`config.mk`:
```
export PLATFORM = ihp-sg13g2
export DESIGN_NAME = alarm_mgr
export DESIGN_NICKNAME = d
export VERILOG_FILES = /design/src/rtl/alarm_pkg.sv /design/src/rtl/alarm_debounce.sv /design/src/rtl/alarm_mgr.sv
export SDC_FILE = /design/constraint.sdc
export NUM_CORES = 1
export LEC_CHECK = 0
export ABC_AREA = 0
export BUFFER_PORTS_ARGS = -buffer_cell sg13g2_buf_4
export CAP_MARGIN = 20
export CORE_MARGIN = 20
export CORE_UTILIZATION = 50
export DETAILED_ROUTE_END_ITERATION = 10
export GPL_TIMING_DRIVEN = 0
export HOLD_SLACK_MARGIN = 0.05
export PLACE_DENSITY_LB_ADDON = 0.2
export SKIP_LAST_GASP = 1
export SLEW_MARGIN = 20
export SYNTH_ARGS = -nofsm -noshare
export SYNTH_HDL_FRONTEND = slang
export SYNTH_SLANG_ARGS = --single-unit
export TNS_END_PERCENT = 10
```
`constraint.sdc`:
```
create_clock -name clk -period 1.9 [get_ports clk]
set_input_delay 0.19 -clock clk [delete_from_list [all_inputs] [get_ports clk]]
set_output_delay 0.19 -clock clk [all_outputs]
set_load 0.1 [all_outputs]
```
`src/rtl/alarm_pkg.sv`:
```
// Shared types and defaults for the multi-sensor alarm manager.
package alarm_pkg;

    typedef enum logic [1:0] {
        NORMAL  = 2'd0,
        ALARM   = 2'd1,
        LATCHED = 2'd2
    } alarm_state_e;

    localparam int unsigned DEF_DEBOUNCE_CYC = 500;
    localparam int unsigned DEF_PWM_PERIOD   = 2000;
    localparam int unsigned DEF_DUTY_GAS     = 2000;
    localparam int unsigned DEF_DUTY_TEMP    = 1000;
    localparam int unsigned DEF_BEEP_CYC     = 12500000;
    localparam int unsigned DEF_TEMP_HI      = 40;
    localparam int unsigned DEF_TEMP_LO      = 37;

    // Over-temperature sits just above the gas bits in alarm_cause.
    function automatic int unsigned temp_bit(input int unsigned n_gas);
        return n_gas;
    endfunction

    function automatic int unsigned cnt_width(input int unsigned max_val);
        return (max_val > 1) ? $clog2(max_val) : 1;
    endfunction

endpackage

```
`src/rtl/alarm_debounce.sv`:
```
// One gas channel: 2-flop synchroniser followed by a mismatch-count debouncer.
module alarm_debounce
    import alarm_pkg::*;
#(
    parameter int unsigned DEBOUNCE_CYC = DEF_DEBOUNCE_CYC
) (
    input  logic clk,
    input  logic rst_n,
    input  logic raw,
    output logic deb
);

    localparam int unsigned CNT_W = cnt_width(DEBOUNCE_CYC);

    logic             sync1;
    logic             sync2;
    logic [CNT_W-1:0] cnt;

    // Inputs idle high, so the synchroniser and debounced state reset to 1.
    always_ff @(posedge clk) begin
        if (!rst_n) begin
            sync1 <= 1'b1;
            sync2 <= 1'b1;
            deb   <= 1'b1;
            cnt   <= '0;
        end else begin
            sync1 <= raw;
            sync2 <= sync1;
            if (sync2 != deb) begin
                if (cnt == CNT_W'(DEBOUNCE_CYC - 1)) begin
                    deb <= sync2;
                    cnt <= '0;
                end else begin
                    cnt <= cnt + CNT_W'(1);
                end
            end else begin
                cnt <= '0;
            end
        end
    end

endmodule

```
`src/rtl/alarm_mgr.sv`:
```
// Gas/temperature alarm manager with pulsed buzzer and fan PWM.
// Build option ALARM_LATCH_EN keeps a LATCHED state after causes clear until ack.
module alarm_mgr
    import alarm_pkg::*;
#(
    parameter int unsigned N_GAS        = 2,
    parameter int unsigned TEMP_W       = 8,
    parameter int unsigned TEMP_HI      = DEF_TEMP_HI,
    parameter int unsigned TEMP_LO      = DEF_TEMP_LO,
    parameter int unsigned DEBOUNCE_CYC = DEF_DEBOUNCE_CYC,
    parameter int unsigned PWM_PERIOD   = DEF_PWM_PERIOD,
    parameter int unsigned DUTY_GAS     = DEF_DUTY_GAS,
    parameter int unsigned DUTY_TEMP    = DEF_DUTY_TEMP,
    parameter int unsigned BEEP_CYC     = DEF_BEEP_CYC
) (
    input  logic              clk,
    input  logic              rst_n,
    input  logic [N_GAS-1:0]  gas_n,
    input  logic [TEMP_W-1:0] temperature,
    input  logic              temp_valid,
    input  logic              ack,
    output logic              buzzer_n,
    output logic              fan_pwm,
    output logic              alarm_active,
    output logic [N_GAS:0]    alarm_cause
);

    localparam int unsigned TEMP_BIT  = temp_bit(N_GAS);
    localparam int unsigned DUTY_MAX0 = (DUTY_GAS > DUTY_TEMP) ? DUTY_GAS : DUTY_TEMP;
    localparam int unsigned DUTY_MAX  = (DUTY_MAX0 > PWM_PERIOD) ? DUTY_MAX0 : PWM_PERIOD;
    localparam int unsigned PWM_W     = $clog2(DUTY_MAX + 1);
    localparam int unsigned BEEP_W    = cnt_width(BEEP_CYC);

    logic [N_GAS-1:0]  deb;
    logic [N_GAS-1:0]  gas_cause;
    logic              over_temp;
    logic              cause_any_c;
    logic              gas_any_c;
    alarm_state_e      state;
    logic              mute;
    logic              beep_on;
    logic [BEEP_W-1:0] beep_cnt;
    logic [PWM_W-1:0]  pwm_cnt;
    logic [PWM_W-1:0]  duty_q;
    logic [PWM_W-1:0]  duty_tgt_c;

    for (genvar g = 0; g < N_GAS; g++) begin : g_deb
        alarm_debounce #(.DEBOUNCE_CYC(DEBOUNCE_CYC)) u_deb (
            .clk   (clk),
            .rst_n (rst_n),
            .raw   (gas_n[g]),
            .deb   (deb[g])
        );
    end

    // Cause register: active-high gas bits plus hysteretic over-temperature.
    always_ff @(posedge clk) begin
        if (!rst_n) begin
            gas_cause <= '0;
            over_temp <= 1'b0;
        end else begin
            gas_cause <= ~deb;
            if (temp_valid) begin
                if (temperature >= TEMP_W'(TEMP_HI)) begin
                    over_temp <= 1'b1;
                end else if (temperature <= TEMP_W'(TEMP_LO)) begin
                    over_temp <= 1'b0;
                end
            end
        end
    end

    assign alarm_cause[N_GAS-1:0] = gas_cause;
    assign alarm_cause[TEMP_BIT]  = over_temp;
    assign cause_any_c            = |alarm_cause;
    assign gas_any_c              = |gas_cause;

    // Alarm FSM; buzzer_n is decided alongside the transition so it leads with the state.
    always_ff @(posedge clk) begin
        if (!rst_n) begin
            state        <= NORMAL;
            alarm_active <= 1'b0;
            buzzer_n     <= 1'b1;
            mute         <= 1'b0;
            beep_on      <= 1'b0;
            beep_cnt     <= '0;
        end else begin
            case (state)
                NORMAL: begin
                    if (cause_any_c) begin
                        state        <= ALARM;
                        alarm_active <= 1'b1;
                        buzzer_n     <= 1'b0;
                        mute         <= 1'b0;
                        beep_on      <= 1'b1;
                        beep_cnt     <= '0;
                    end
                end
                ALARM: begin
                    if (!cause_any_c) begin
`ifdef ALARM_LATCH_EN
                        state <= LATCHED;
`else
                        state <= NORMAL;
`endif
                        alarm_active <= 1'b0;
                        buzzer_n     <= 1'b1;
                    end else begin
                        if (ack) begin
                            mute <= 1'b1;
                        end
                        if (beep_cnt == BEEP_W'(BEEP_CYC - 1)) begin
                            beep_cnt <= '0;
                            beep_on  <= ~beep_on;
                            buzzer_n <= beep_on | mute | ack;
                        end else begin
                            beep_cnt <= beep_cnt + BEEP_W'(1);
                            buzzer_n <= ~beep_on | mute | ack;
                        end
                    end
                end
`ifdef ALARM_LATCH_EN
                LATCHED: begin
                    // A returning cause outranks a coincident ack.
                    if (cause_any_c) begin
                        state        <= ALARM;
                        alarm_active <= 1'b1;
                        buzzer_n     <= 1'b0;
                        mute         <= 1'b0;
                        beep_on      <= 1'b1;
                        beep_cnt     <= '0;
                    end else if (ack) begin
                        state <= NORMAL;
                    end
                end
`endif
                default: begin
                    state        <= NORMAL;
                    alarm_active <= 1'b0;
                    buzzer_n     <= 1'b1;
                end
            endcase
        end
    end

    always_comb begin
        duty_tgt_c = '0;
        if (state == ALARM) begin
            duty_tgt_c = gas_any_c ? PWM_W'(DUTY_GAS) : PWM_W'(DUTY_TEMP);
        end
    end

    // Fan PWM; duty only reloads at the wrap so every period is whole.
    always_ff @(posedge clk) begin
        if (!rst_n) begin
            pwm_cnt <= '0;
            duty_q  <= '0;
            fan_pwm <= 1'b0;
        end else if (pwm_cnt == PWM_W'(PWM_PERIOD - 1)) begin
            pwm_cnt <= '0;
            duty_q  <= duty_tgt_c;
            fan_pwm <= (duty_tgt_c != '0);
        end else begin
            pwm_cnt <= pwm_cnt + PWM_W'(1);
            fan_pwm <= (pwm_cnt + PWM_W'(1)) < duty_q;
        end
    end

endmodule
```
; ---- After elaboration in Yosys (flattened, before gate mapping)
; Index checks and enable logic that the tools add are counted.
[word_totals]
elab_cells = 88
reg_bits = 80
output_inout_bits = 6
[classes]
n_reduce_logical = 16
n_addsub = 4
eq_ne = 12
bitwise_logic = 9
order_cmp = 3
n_mux = 25
[ops]
columns = cell, count
row1 = $mux W24, 3
row2 = $pmux W24 S2, 1
row3 = $add A24 B1 Y24 const B, 1
row4 = $eq A24 B24 Y1 const B, 1
row5 = $mux W11, 2
row6 = $add A9 B1 Y9 const B, 2
row7 = $eq A9 B9 Y1 const B, 2
row8 = $mux W1, 12
row9 = $add A11 B1 Y11 const B, 1
row10 = $eq A11 B11 Y1 const B, 1
row11 = $lt A11 B11 Y1, 1
row12 = $reduce_bool A11 Y1, 1
row13 = $ne A2 B2 Y1 const B, 5
row14 = $reduce_or A3 Y1, 3
row15 = $ge A8 B6 Y1 const B, 1
row16 = $le A8 B6 Y1 const B, 1
row17 = $pmux W1 S2, 4
row18 = $reduce_and A2 Y1, 4
row19 = $reduce_and A4 Y1, 2
row20 = $mux W2, 2
row21 = $not A1 Y1, 4
row22 = $or A1 B1 Y1, 4
row23 = $pmux W2 S2, 1
row24 = $reduce_bool A2 Y1, 2
row25 = 6 further kinds, 8

; ---- Logic depth before layout (Yosys ltp)
; Gate-level depths: netlist of run 1.
[depth]
ltp_word = 6
ltp_mapped = 8

; ---- Modules after synthesis
; From an unflattened synthesis of run 1, not the netlist that was laid out.
[hier_totals]
hier_cells = 381
area_unflattened_um2 = 6467.8
[modules_own_cells]
columns = module, area_each_um2, cells_each, n_inst
row1 = alarm_mgr, 4446.6, 269, 1
row2 = alarm_debounce, 1010.6, 56, 2

; ---- Worst setup path after synthesis of run 1
; No wires, ideal clock.
[synth_path]
path_type = reg-to-reg
from = register gas_cause[0]
to = register beep_cnt[20]
setup_slack_ns = 0.167
period_less_slack_ns = 1.733
t_arrival_ns = 1.613
path_stages_with_launch = 8
n_path_buf = 1
required_ns = 1.780
path_cell_list = dfrbpq_1 -> or3_1 -> buf_8 -> nand4_1 -> nor4_2 -> nand4_1 -> xor2_1 -> nor2_2
[synth_between]
elab_chain_len = 3
[synth_lines]
columns = item, line
row1 = start: declaration, alarm_mgr.sv:35  ; logic [N_GAS-1:0] gas_cause;
row2 = start signal: assignment, alarm_mgr.sv:62  ; gas_cause <= ~deb;
row3 = $reduce_or A3 Y1 (*), alarm_mgr.sv:75  ; assign cause_any_c = |alarm_cause;
row4 = $ne A2 B2 Y1 (no source line), --
row5 = $reduce_and A3 Y1 (no source line) (*), --
row6 = end signal: assignment, alarm_mgr.sv:117  ; beep_cnt <= beep_cnt + BEEP_W'(1);
row7 = end: declaration, alarm_mgr.sv:42  ; logic [BEEP_W-1:0] beep_cnt;
; Every way passes the cells marked *; elsewhere a longest branch is shown, timed or not.
; A chain may end at the register's enable or synchronous reset.

; ---- Worst setup path after layout of run 1
[layout_path]
from = register beep_cnt[16]
to = register beep_cnt[12]
[layout_between]
elab_chain_len = 4
[layout_lines]
columns = item, line
row1 = $eq A24 B24 Y1, alarm_mgr.sv:112  ; if (beep_cnt == BEEP_W'(BEEP_CYC - 1)) begin
row2 = $mux W24, alarm_mgr.sv:112
row3 = $mux W24, alarm_mgr.sv:100  ; if (!cause_any_c) begin
row4 = $pmux W24 S2, alarm_mgr.sv:88  ; case (state)
; Every way passes these cells. The select of a mux whose other input is x is not followed.

==> flow_metrics.py, run 1 <==
metrics = {
    "floorplan": {
        "die_w_microns": 151,
        "tapCellCount": 0,
        "die_h_microns": 151,
        "initial_utilization": 0.523,
        "io_pins": 20,
        "design.core.area_sq_mm": 0.0117,
        "dieArea_sq_mm": 0.0227,
        "num_rows": 28,
    },
    "global_route": {
        "grt_pass1_wl_microns": 14200,
        "grt.overflow.total": 0,
        "antenna_found_initial": 0,
        "track_usage": 0.0563,
        "grt_pass1_vias": 2443,
        "grt_max_degree": 17,
    },
    "finish": {
        "area_growth_pct": 22.0,
        "layout-drive-gt1-share": 0.0979,
        "fin_nets": 476,
        "diodes": 0,
        "final_cell_mix": "70 x dfrbpq_1, 70 x tiehi, 69 x nor2_1, 31 x xor2_1, 23 x nand2_1",
        "finalInstanceArea_sq_mm": 0.00746,
        "fill_cells": 590,
        "finish.cell_count_without_fillers": 470,
    },
    "detailed_routing": {
        "wl_metal3_microns": 3480,
        "vias_per_cell": 5.16,
        "drc": 0,
        "via_count": 2425,
        "first_pass_iters": 4,
        "routedLengthmetal2_microns": 5030,
        "metal4WireLength_microns": 60,
        "wl_per_cell_microns": 18.2,
        "ant_nets": 0,
        "drt_iter0_markers": 118,
        "routed_wl_microns": 8570,
    },
    "critical_path": {
        "cp-end-kind": "register",
        "rrSetupSlack_ns": 0.18,
        "crit_cells": 10,
        "startpoint": "beep_cnt[16]",
        "crit_required_ns": 2.11,
        "reg2reg_to": "beep_cnt[12]",
        "crit_type": "register to register",
        "cp.arrival_ns": 1.93,
        "r2r_start": "beep_cnt[16]",
        "crit_top_cell": "buf_4",
        "cp_top_family": "simple AND/OR/NAND/NOR gates",
        "reg2regPathDepth": 10,
        "cp_max_fo": 8,
        "critPathSlowestCell": "nor4_2",
        "crit_path_max_incr_delay_ns": 0.25,
        "crit_buf_inv": 4,
        "critPathLaunchType": "register",
        "cp_cell_sequence": "buf_4, buf_1, nor4_1, nand4_1, nor4_2, nor2b_1, o21ai_1, buf_4, buf_2, nor2_1",
    },
    "run_status": {
        "violations": "fanout limit",
        "status": "finished with violations",
    },
    "timing": {
        "skew_ns": 0.00425,
        "setup_viol": 0,
        "relSlewSlack": 0.837,
        "finalMaxSlewViolations": 0,
        "fin_crit_sh": 0.906,
        "drv_fanout": 1,
        "finalHoldViolCount": 0,
        "tns_ns": 0,
        "setup_slack_ns": 0.178,
        "period_minus_slack_ns": 1.72,
        "fmax_mhz": 581,
        "tightest_slew_ns": 0.409,
        "rsz0062_at_grt": "false",
    },
    "flow_run": {
        "maxCapViolCount": 0,
    },
    "pwr": {
        "fin_total_pwr_w": 0.00317,
        "power-per-cell-area_mw_per_mm2": 425,
        "ir_drop_uv": 7560,
        "leakage_nw": 299,
    },
    "clocking": {
        "insertion_delay_ns": 0.33,
        "clockBufferDepth": 2,
        "clkTransAtPathRegs_ns": 0.03,
        "cts_buffers": 17,
        "clock_sinks": 70,
        "h-tree-depth": 4,
        "clockRootBuffer": "buf_4",
        "cts_tree": "done",
    },
    "worst_hold_path": {
        "hp-start": "ack",
        "min_path_type": "primary input to register",
        "holdPathStages": 3,
        "whs_endpoint": "mute",
    },
    "synth": {
        "yosysUniqueCellTypes": 30,
        "synth_seq_cells": 70,
        "syn_area_per_cell_sq_um": 17.8,
        "seq_area_frac_synth": 0.561,
        "yosys_warnings": 1,
        "synth_area_sq_mm": 0.00611,
        "synth_cells": 343,
    },
    "placed_design": {
        "placed_area_sq_mm": 0.00693,
        "placed_cells": 438,
        "place_congestion": 0.484,
        "dp_hpwl_microns": 6340,
        "numPortBuffers": 18,
        "pre_cts_ws_ns": -0.0246,
    },
}
==> tightest hold or removal path: stages <==
cell and delay (ns):
buf_4 0.06, a21oi_1 0.07, nor2_1 0.04
==> report_power, final <==
group	total [W]	internal, W	switching (W)
Combinational	0.000108	0.0000415	0.0000665
Clock	0.00105	0.000649	0.000400
Sequential	0.00201	0.00200	0.0000101
==> flip-flops by register name, summed over array words and instances (netlist names) <==
name	count
mute	1
beep_cnt	24
duty_q	3
pwm_cnt	11
g_deb.u_deb.sync2	2
gas_cause	2
fan_pwm	1
beep_on	1
state	1
g_deb.u_deb.deb	2
g_deb.u_deb.sync1	2
g_deb.u_deb.cnt	18
buzzer_n	1
over_temp	1
==> how the worst max path moves through the flow <==
stage	end	slack, ns
2_1_floorplan	beep_cnt[20]	0.17
3_3_place_gp	beep_cnt[23]	0.32
3_5_place_dp	beep_cnt[12]	-0.02
4_1_cts	beep_cnt[12]	0.06
5_1_grt	beep_cnt[14]	0.07
6_report	beep_cnt[12]	0.18
==> synthesized netlist by cell type <==
cell / count / area share
a21o_1: 1 / 0.0021
a21oi_1: 5 / 0.0074
a221oi_1: 1 / 0.0024
a22oi_1: 4 / 0.0071
and2_1: 5 / 0.0074
and2_2: 1 / 0.0018
and3_1: 3 / 0.0062
and4_1: 2 / 0.0047
buf_1: 6 / 0.0071
buf_4: 2 / 0.0047
buf_8: 1 / 0.0039
dfrbpq_1: 70 / 0.56
inv_1: 12 / 0.011
mux2_1: 1 / 0.0030
nand2_1: 23 / 0.027
nand2b_1: 8 / 0.012
nand3_1: 20 / 0.030
nand3b_1: 2 / 0.0042
nand4_1: 14 / 0.025
nor2_1: 69 / 0.082
nor2_2: 3 / 0.0053
nor2b_1: 4 / 0.0059
nor3_1: 9 / 0.013
nor4_1: 7 / 0.012
nor4_2: 1 / 0.0036
o21ai_1: 14 / 0.021
or3_1: 1 / 0.0021
tiehi: 1 / 0.0012
xnor2_1: 22 / 0.052
xor2_1: 31 / 0.074
==> metrics by stage <==
stage                      util  hold slack, ns
after CTS                 0.635          0.0514
after detailed placement  0.593           0.257
after floorplan               -           0.253
after global placement    0.588           0.255
final                     0.638          0.0603
after global routing      0.638          0.0524
==> kinds of logic after synthesis <==
family / synth area share
other: 0.00119
xor gates and xnor gates: 0.126
DFF: 0.561
muxes: 0.00297
and+or+nand+nor: 0.243
buffers and inverters: 0.0264
AOI/OAI and AO/OA: 0.0398
==> area by class of cell <==
type | instances | area, sq um | share of cell area
flip-flops and latches | 70 | 3430 | 0.460
multi-input cells | 251 | 2530 | 0.339
tie cells | 70 | 508 | 0.0681
clock buffers | 17 | 392 | 0.0526
repair buffers | 31 | 386 | 0.0518
plain buffers | 9 | 96.2 | 0.0129
inverters | 12 | 65.3 | 0.00876
clock inverters | 10 | 54.4 | 0.00730
==> per-layer routing <==
layer,part of all wire,track usage,vias up
Metal2,0.59,0.149,1027
Metal4,0.0070,0,2
Metal5,0,0,-
Metal1,-,-,1377
Metal3,0.41,0.0838,19
==> what timing repair did <==
item / in CTS / in global routing
hold endpoints to repair: 2 / 1
pin swaps: 0 / 1
gates resized for setup: 1 / 1
setup buffers: 0 / 2
hold buffers: 2 / 1
setup endpoints to repair: 8 / 11
Power figures use the tool's default switching activity.
==> run 2, diff against run 1 <==
CAP_MARGIN = default   (was 20)
CORE_ASPECT_RATIO = 1.1   (was default)
CTS_CLUSTER_SIZE = 8   (was default)
==> run 2 against run 1 <==
Against the previous run:
- final cell count grew 0.21%
- critical endpoint unchanged
- routed wire length is 0.77% higher
- non-clock buffer count increased by 1
- clock power is essentially flat
- the run still ends with fanout limit unresolved
- register-to-register slack got worse by 0.08 ns
- global-route usage barely moved
- first-iteration DRC count grew 17%
- critical path depth unchanged
==> flow_metrics.py, run 2 (synthesis gave the netlist of run 1 again) <==
metrics = {
    "timing": {
        "tightest_slew_ns": 0.413,
        "finalHoldViolCount": 0,
        "holdWs_ns": 0.0829,
        "fmax_mhz": 555,
        "setup_slack_ns": 0.0992,
        "drv_fanout": 1,
        "finalMaxSlewViolations": 0,
        "setup_viol": 0,
        "tns_ns": 0,
        "fin_crit_sh": 0.948,
        "rsz0062_at_grt": "true",
        "skew_ns": 0.00495,
        "period_minus_slack_ns": 1.80,
        "relSlewSlack": 0.835,
    },
    "clocking": {
        "cts_buffers": 17,
        "clockRootBuffer": "buf_4",
        "clockBufferDepth": 2,
        "clock_sinks": 70,
        "insertion_delay_ns": 0.33,
        "clkTransAtPathRegs_ns": 0.03,
        "cts_tree": "done",
        "h-tree-depth": 4,
    },
    "finish": {
        "fin_util": 0.648,
        "final_cell_mix": "70 x dfrbpq_1, 70 x tiehi, 69 x nor2_1, 31 x xor2_1, 23 x nand2_1",
        "layout-drive-gt1-share": 0.0955,
        "largest-register": "beep_cnt",
        "fin_nets": 477,
        "fill_cells": 571,
        "finish.cell_count_without_fillers": 471,
        "area_growth_pct": 22.1,
        "diodes": 0,
        "reg_top3": "beep_cnt x24, g_deb.u_deb.cnt x18, pwm_cnt x11",
        "largest_register_ffs": 24,
    },
    "pwr": {
        "power-per-cell-area_mw_per_mm2": 424,
        "leakage_nw": 291,
        "ir_drop_uv": 3490,
    },
    "floorplan": {
        "num_rows": 29,
        "die_h_microns": 156,
        "die_w_microns": 145,
        "design.core.area_sq_mm": 0.0115,
        "io_pins": 20,
        "initial_utilization": 0.530,
        "tapCellCount": 0,
        "dieArea_sq_mm": 0.0227,
    },
    "critical_path": {
        "crit_buf_inv": 4,
        "cp_top_family": "simple AND/OR/NAND/NOR gates",
        "cp-end-kind": "register",
        "cp.arrival_ns": 2.01,
        "crit_path_max_incr_delay_ns": 0.24,
        "crit_required_ns": 2.11,
        "cp_max_fo": 8,
        "critPathSlowestCell": "nor4_2",
        "cp_cell_sequence": "buf_4, buf_1, nor4_1, nand4_1, nor4_2, nor2b_1, o21ai_1, buf_4, buf_1, nor2_1",
        "crit_type": "register to register",
        "critPathLaunchType": "register",
    },
    "run_status": {
        "status": "finished with violations",
        "violations": "fanout limit",
    },
    "detailed_routing": {
        "ant_nets": 0,
        "vias_per_cell": 5.20,
        "drc": 0,
        "wl_per_cell_microns": 18.3,
        "first_pass_iters": 4,
        "routed_wl_microns": 8640,
        "drt_iter0_markers": 138,
        "via_count": 2447,
    },
    "placed_design": {
        "dp_hpwl_microns": 6230,
        "pre_cts_ws_ns": -0.00391,
        "place_congestion": 0.518,
        "numPortBuffers": 18,
        "placed_cells": 438,
    },
    "global_route": {
        "track_usage": 0.0565,
        "grt_pass1_vias": 2544,
        "grt_max_degree": 17,
        "antenna_found_initial": 0,
        "grt.overflow.total": 0,
        "grt_pass1_wl_microns": 14500,
    },
    "worst_hold_path": {
        "min_path_type": "primary input to register",
    },
    "flow_run": {
        "maxCapViolCount": 0,
    },
}
run 2: cell types whose count changed in the layout (fill, tap and decap cells not counted):
cell | before | now
buf_2 | 2 | 1
buf_1 | 14 | 16
run 2: path summary, 6_finish.rpt:
| path | startpoint | endpoint | slack, ns | depth (start not counted) |
|---|---|---|---|---|
| max | beep_cnt[16] | beep_cnt[12] | 0.1 | 10 |
| min | ack | mute | 0.08 | 3 |
| max reg2reg | beep_cnt[16] | beep_cnt[12] | 0.1 | 10 |
| min reg2reg | g_deb[0].u_deb.sync1 | g_deb[0].u_deb.sync2 | 0.26 | 1 |
run 2: what timing repair did:
action	4_1_cts	5_1_grt
endpoints found under the setup margin	8	12
pin swaps	0	1
endpoints found under the hold margin	3	0
setup buffers	0	3
gates resized for setup	1	0
hold buffers	3	0
gates cloned	0	0
run 2: stage by stage:
stage	area [sq um]	total power [W]
3_5_place_dp	6930	0.00213
6_report	7460	0.00317
2_1_floorplan	6610	0.00209
3_3_place_gp	6870	0.00213
5_1_grt	7460	0.00327
4_1_cts	7440	0.00319
run 2: cell type report:
class,instances,area (sq um),area share
Multi-Input combinational cell,251,2530,0.338
Clock buffer,17,392,0.0525
Timing Repair Buffer,32,392,0.0525
Sequential cell,70,3430,0.460
Clock inverter,10,54.4,0.00729
Inverter,12,65.3,0.00875
Buffer,9,96.2,0.0129
Tie cell,70,508,0.0681
run 2: worst reg2reg max path, stage by stage (launching register included):
cell and delay, ns:
dfrbpq_1 0.17, buf_4 0.07, buf_1 0.14, nor4_1 0.21, nand4_1 0.17, nor4_2 0.24
nor2b_1 0.07, o21ai_1 0.17, buf_4 0.16, buf_1 0.20, nor2_1 0.09
run 2: where the power goes:
part / switching (W) / total (W) / internal [W]
sequential: 0.0000101 / 0.00201 / 0.00200
clock: 0.000399 / 0.00105 / 0.000649
combinational: 0.0000667 / 0.000108 / 0.0000411
run 2: layer usage:
metal	routed length, microns	GRT usage
Metal2	4870	0.150
Metal3	3580	0.0852
Metal4	181	0
Metal5	0	0
==> run 3, diff against run 2 <==
GPL_ROUTABILITY_DRIVEN = 0   (was default)
REMOVE_ABC_BUFFERS = 1   (was default)
==> run 3 against run 2 <==
Against the previous run:
- sequential share of layout area rose by 0.63 points
- count of clock-buffer cells in the layout did not move
- routed wire length fell by 5.9%
- first-iteration DRC count rose by 4.3%
- via count fell by 3.4%
- critical path depth fell by 4
- non-clock buffer count fell by 8
- largest power group unchanged
- highest routed layer unchanged
- the run still ends with fanout limit unresolved
- final cell count fell by 1.7%
==> flow_metrics.py, run 3 (synthesis gave the netlist of run 1 again) <==
metrics = {
    "finish": {
        "largest_register_ffs": 24,
        "fin_util": 0.639,
        "largest-register": "beep_cnt",
        "reg_top3": "beep_cnt x24, g_deb.u_deb.cnt x18, pwm_cnt x11",
        "fin_nets": 469,
        "final_cell_mix": "70 x dfrbpq_1, 70 x tiehi, 69 x nor2_1, 31 x xor2_1, 23 x nand2_1",
        "area_growth_pct": 20.4,
        "diodes": 0,
        "finish.cell_count_without_fillers": 463,
        "layout-drive-gt1-share": 0.0864,
    },
    "detailed_routing": {
        "routed_wl_microns": 8130,
        "drt_iter0_markers": 144,
        "wl_per_cell_microns": 17.6,
        "first_pass_iters": 4,
        "ant_nets": 0,
        "via_count": 2365,
        "vias_per_cell": 5.11,
        "drc": 0,
    },
    "floorplan": {
        "design.core.area_sq_mm": 0.0115,
        "initial_utilization": 0.530,
        "die_h_microns": 156,
        "tapCellCount": 0,
        "dieArea_sq_mm": 0.0227,
        "num_rows": 29,
        "io_pins": 20,
        "die_w_microns": 145,
    },
    "placed_design": {
        "dp_hpwl_microns": 6070,
        "numPortBuffers": 18,
        "placed_cells": 433,
    },
    "timing": {
        "tns_ns": 0,
        "finalMaxSlewViolations": 0,
        "skew_ns": 0.00353,
        "fin_crit_sh": 0.795,
        "finalHoldViolCount": 0,
        "drv_fanout": 1,
        "rsz0062_at_grt": "false",
        "tightest_slew_ns": 0.394,
        "fmax_mhz": 662,
        "setup_viol": 0,
        "relSlewSlack": 0.843,
        "period_minus_slack_ns": 1.51,
    },
    "clocking": {
        "h-tree-depth": 4,
        "cts_resized": 0,
        "clockRootBuffer": "buf_4",
        "insertion_delay_ns": 0.33,
        "cts_setup_buffers": 0,
        "clock_sinks": 70,
        "cts_buffers": 17,
        "cts_hold_buffers": 3,
        "clkTransAtPathRegs_ns": 0.03,
        "clockBufferDepth": 2,
        "cts_tree": "done",
    },
    "run_status": {
        "violations": "fanout limit",
        "status": "finished with violations",
    },
    "critical_path": {
        "critPathLaunchType": "register",
        "crit_type": "register to register",
        "cp.arrival_ns": 1.72,
        "cp_max_fo": 8,
        "cp-end-kind": "register",
        "crit_required_ns": 2.11,
    },
    "pwr": {
        "clkPwrFrac": 0.333,
        "p_comb_frac": 0.032,
        "seqPwrFrac": 0.636,
        "intPower_w": 0.00269,
        "switching_power_w": 0.000476,
        "leakage_nw": 294,
        "p_sw_frac": 0.150,
        "power-per-cell-area_mw_per_mm2": 430,
        "ir_drop_uv": 2940,
    },
    "worst_hold_path": {
        "min_path_type": "primary input to register",
    },
    "global_route": {
        "grt_max_degree": 17,
        "track_usage": 0.0552,
        "grt_pass1_vias": 2500,
        "grt_pass1_wl_microns": 14300,
        "grt.overflow.total": 0,
        "antenna_found_initial": 0,
    },
    "flow_run": {
        "maxCapViolCount": 0,
    },
}
[run 3: changes by cell type in the layout (fill, tap and decap cells not counted)]
cell,change
buf_4,-2
nor4_2,-1
nor4_1,+1
buf_1,-4
buf_2,-1
buf_8,-1
[run 3: power groups by stage]
stage          Combinational, W  Sequential, W  Clock, W
2_1_floorplan         0.0000446        0.00204         0
3_3_place_gp          0.0000893        0.00203         0
3_5_place_dp          0.0000957        0.00203         0
4_1_cts                0.000100        0.00201   0.00108
5_1_grt                0.000112        0.00201   0.00115
6_report               0.000100        0.00201   0.00105
[run 3: critical path: stages (launching register included)]
cell	delay (ns)
dfrbpq_1	0.21
and3_1	0.14
nand4_1	0.26
nor4_2	0.38
nand4_1	0.21
xor2_1	0.14
nor2_2	0.05
[run 3: final cells by class]
class | instances | area, sq um
multi-input cells | 251 | 2510
repair buffers | 33 | 397
flip-flops and latches | 70 | 3430
clock inverters | 10 | 54.4
inverters | 12 | 65.3
clock buffers | 17 | 392
tie cells | 70 | 508
fillers | 597 | 4160
[run 3: metrics by stage]
step                cell area (sq um)  power, W  setup WS (ns)  hold slack [ns]
finish                           7360   0.00316          0.390           0.0728
global route                     7360   0.00327          0.164           0.0588
global placement                 6780   0.00212         0.0955            0.256
CTS                              7360   0.00319          0.367           0.0629
floorplan                        6520   0.00209          0.137            0.252
detailed placement               6870   0.00213          0.383            0.257
[run 3: layer usage]
layer | vias to the layer above | routed length [microns] | part of all wire | track usage
Metal1 | 1363 | - | - | -
Metal2 | 979 | 4620 | 0.57 | 0.147
Metal3 | 23 | 3350 | 0.41 | 0.0829
Metal4 | 0 | 152 | 0.019 | 0
Metal5 | - | 0 | 0 | 0
[run 3: worst paths after layout]
| check | startpoint | endpoint | slack (ns) | depth (start not counted) |
|---|---|---|---|---|
| setup / recovery | beep_cnt[2] | beep_cnt[23] | 0.39 | 6 |
| hold / removal | ack | mute | 0.07 | 3 |
| setup reg to reg | beep_cnt[2] | beep_cnt[23] | 0.39 | 6 |
| hold reg to reg | g_deb[0].u_deb.sync1 | g_deb[0].u_deb.sync2 | 0.26 | 1 |
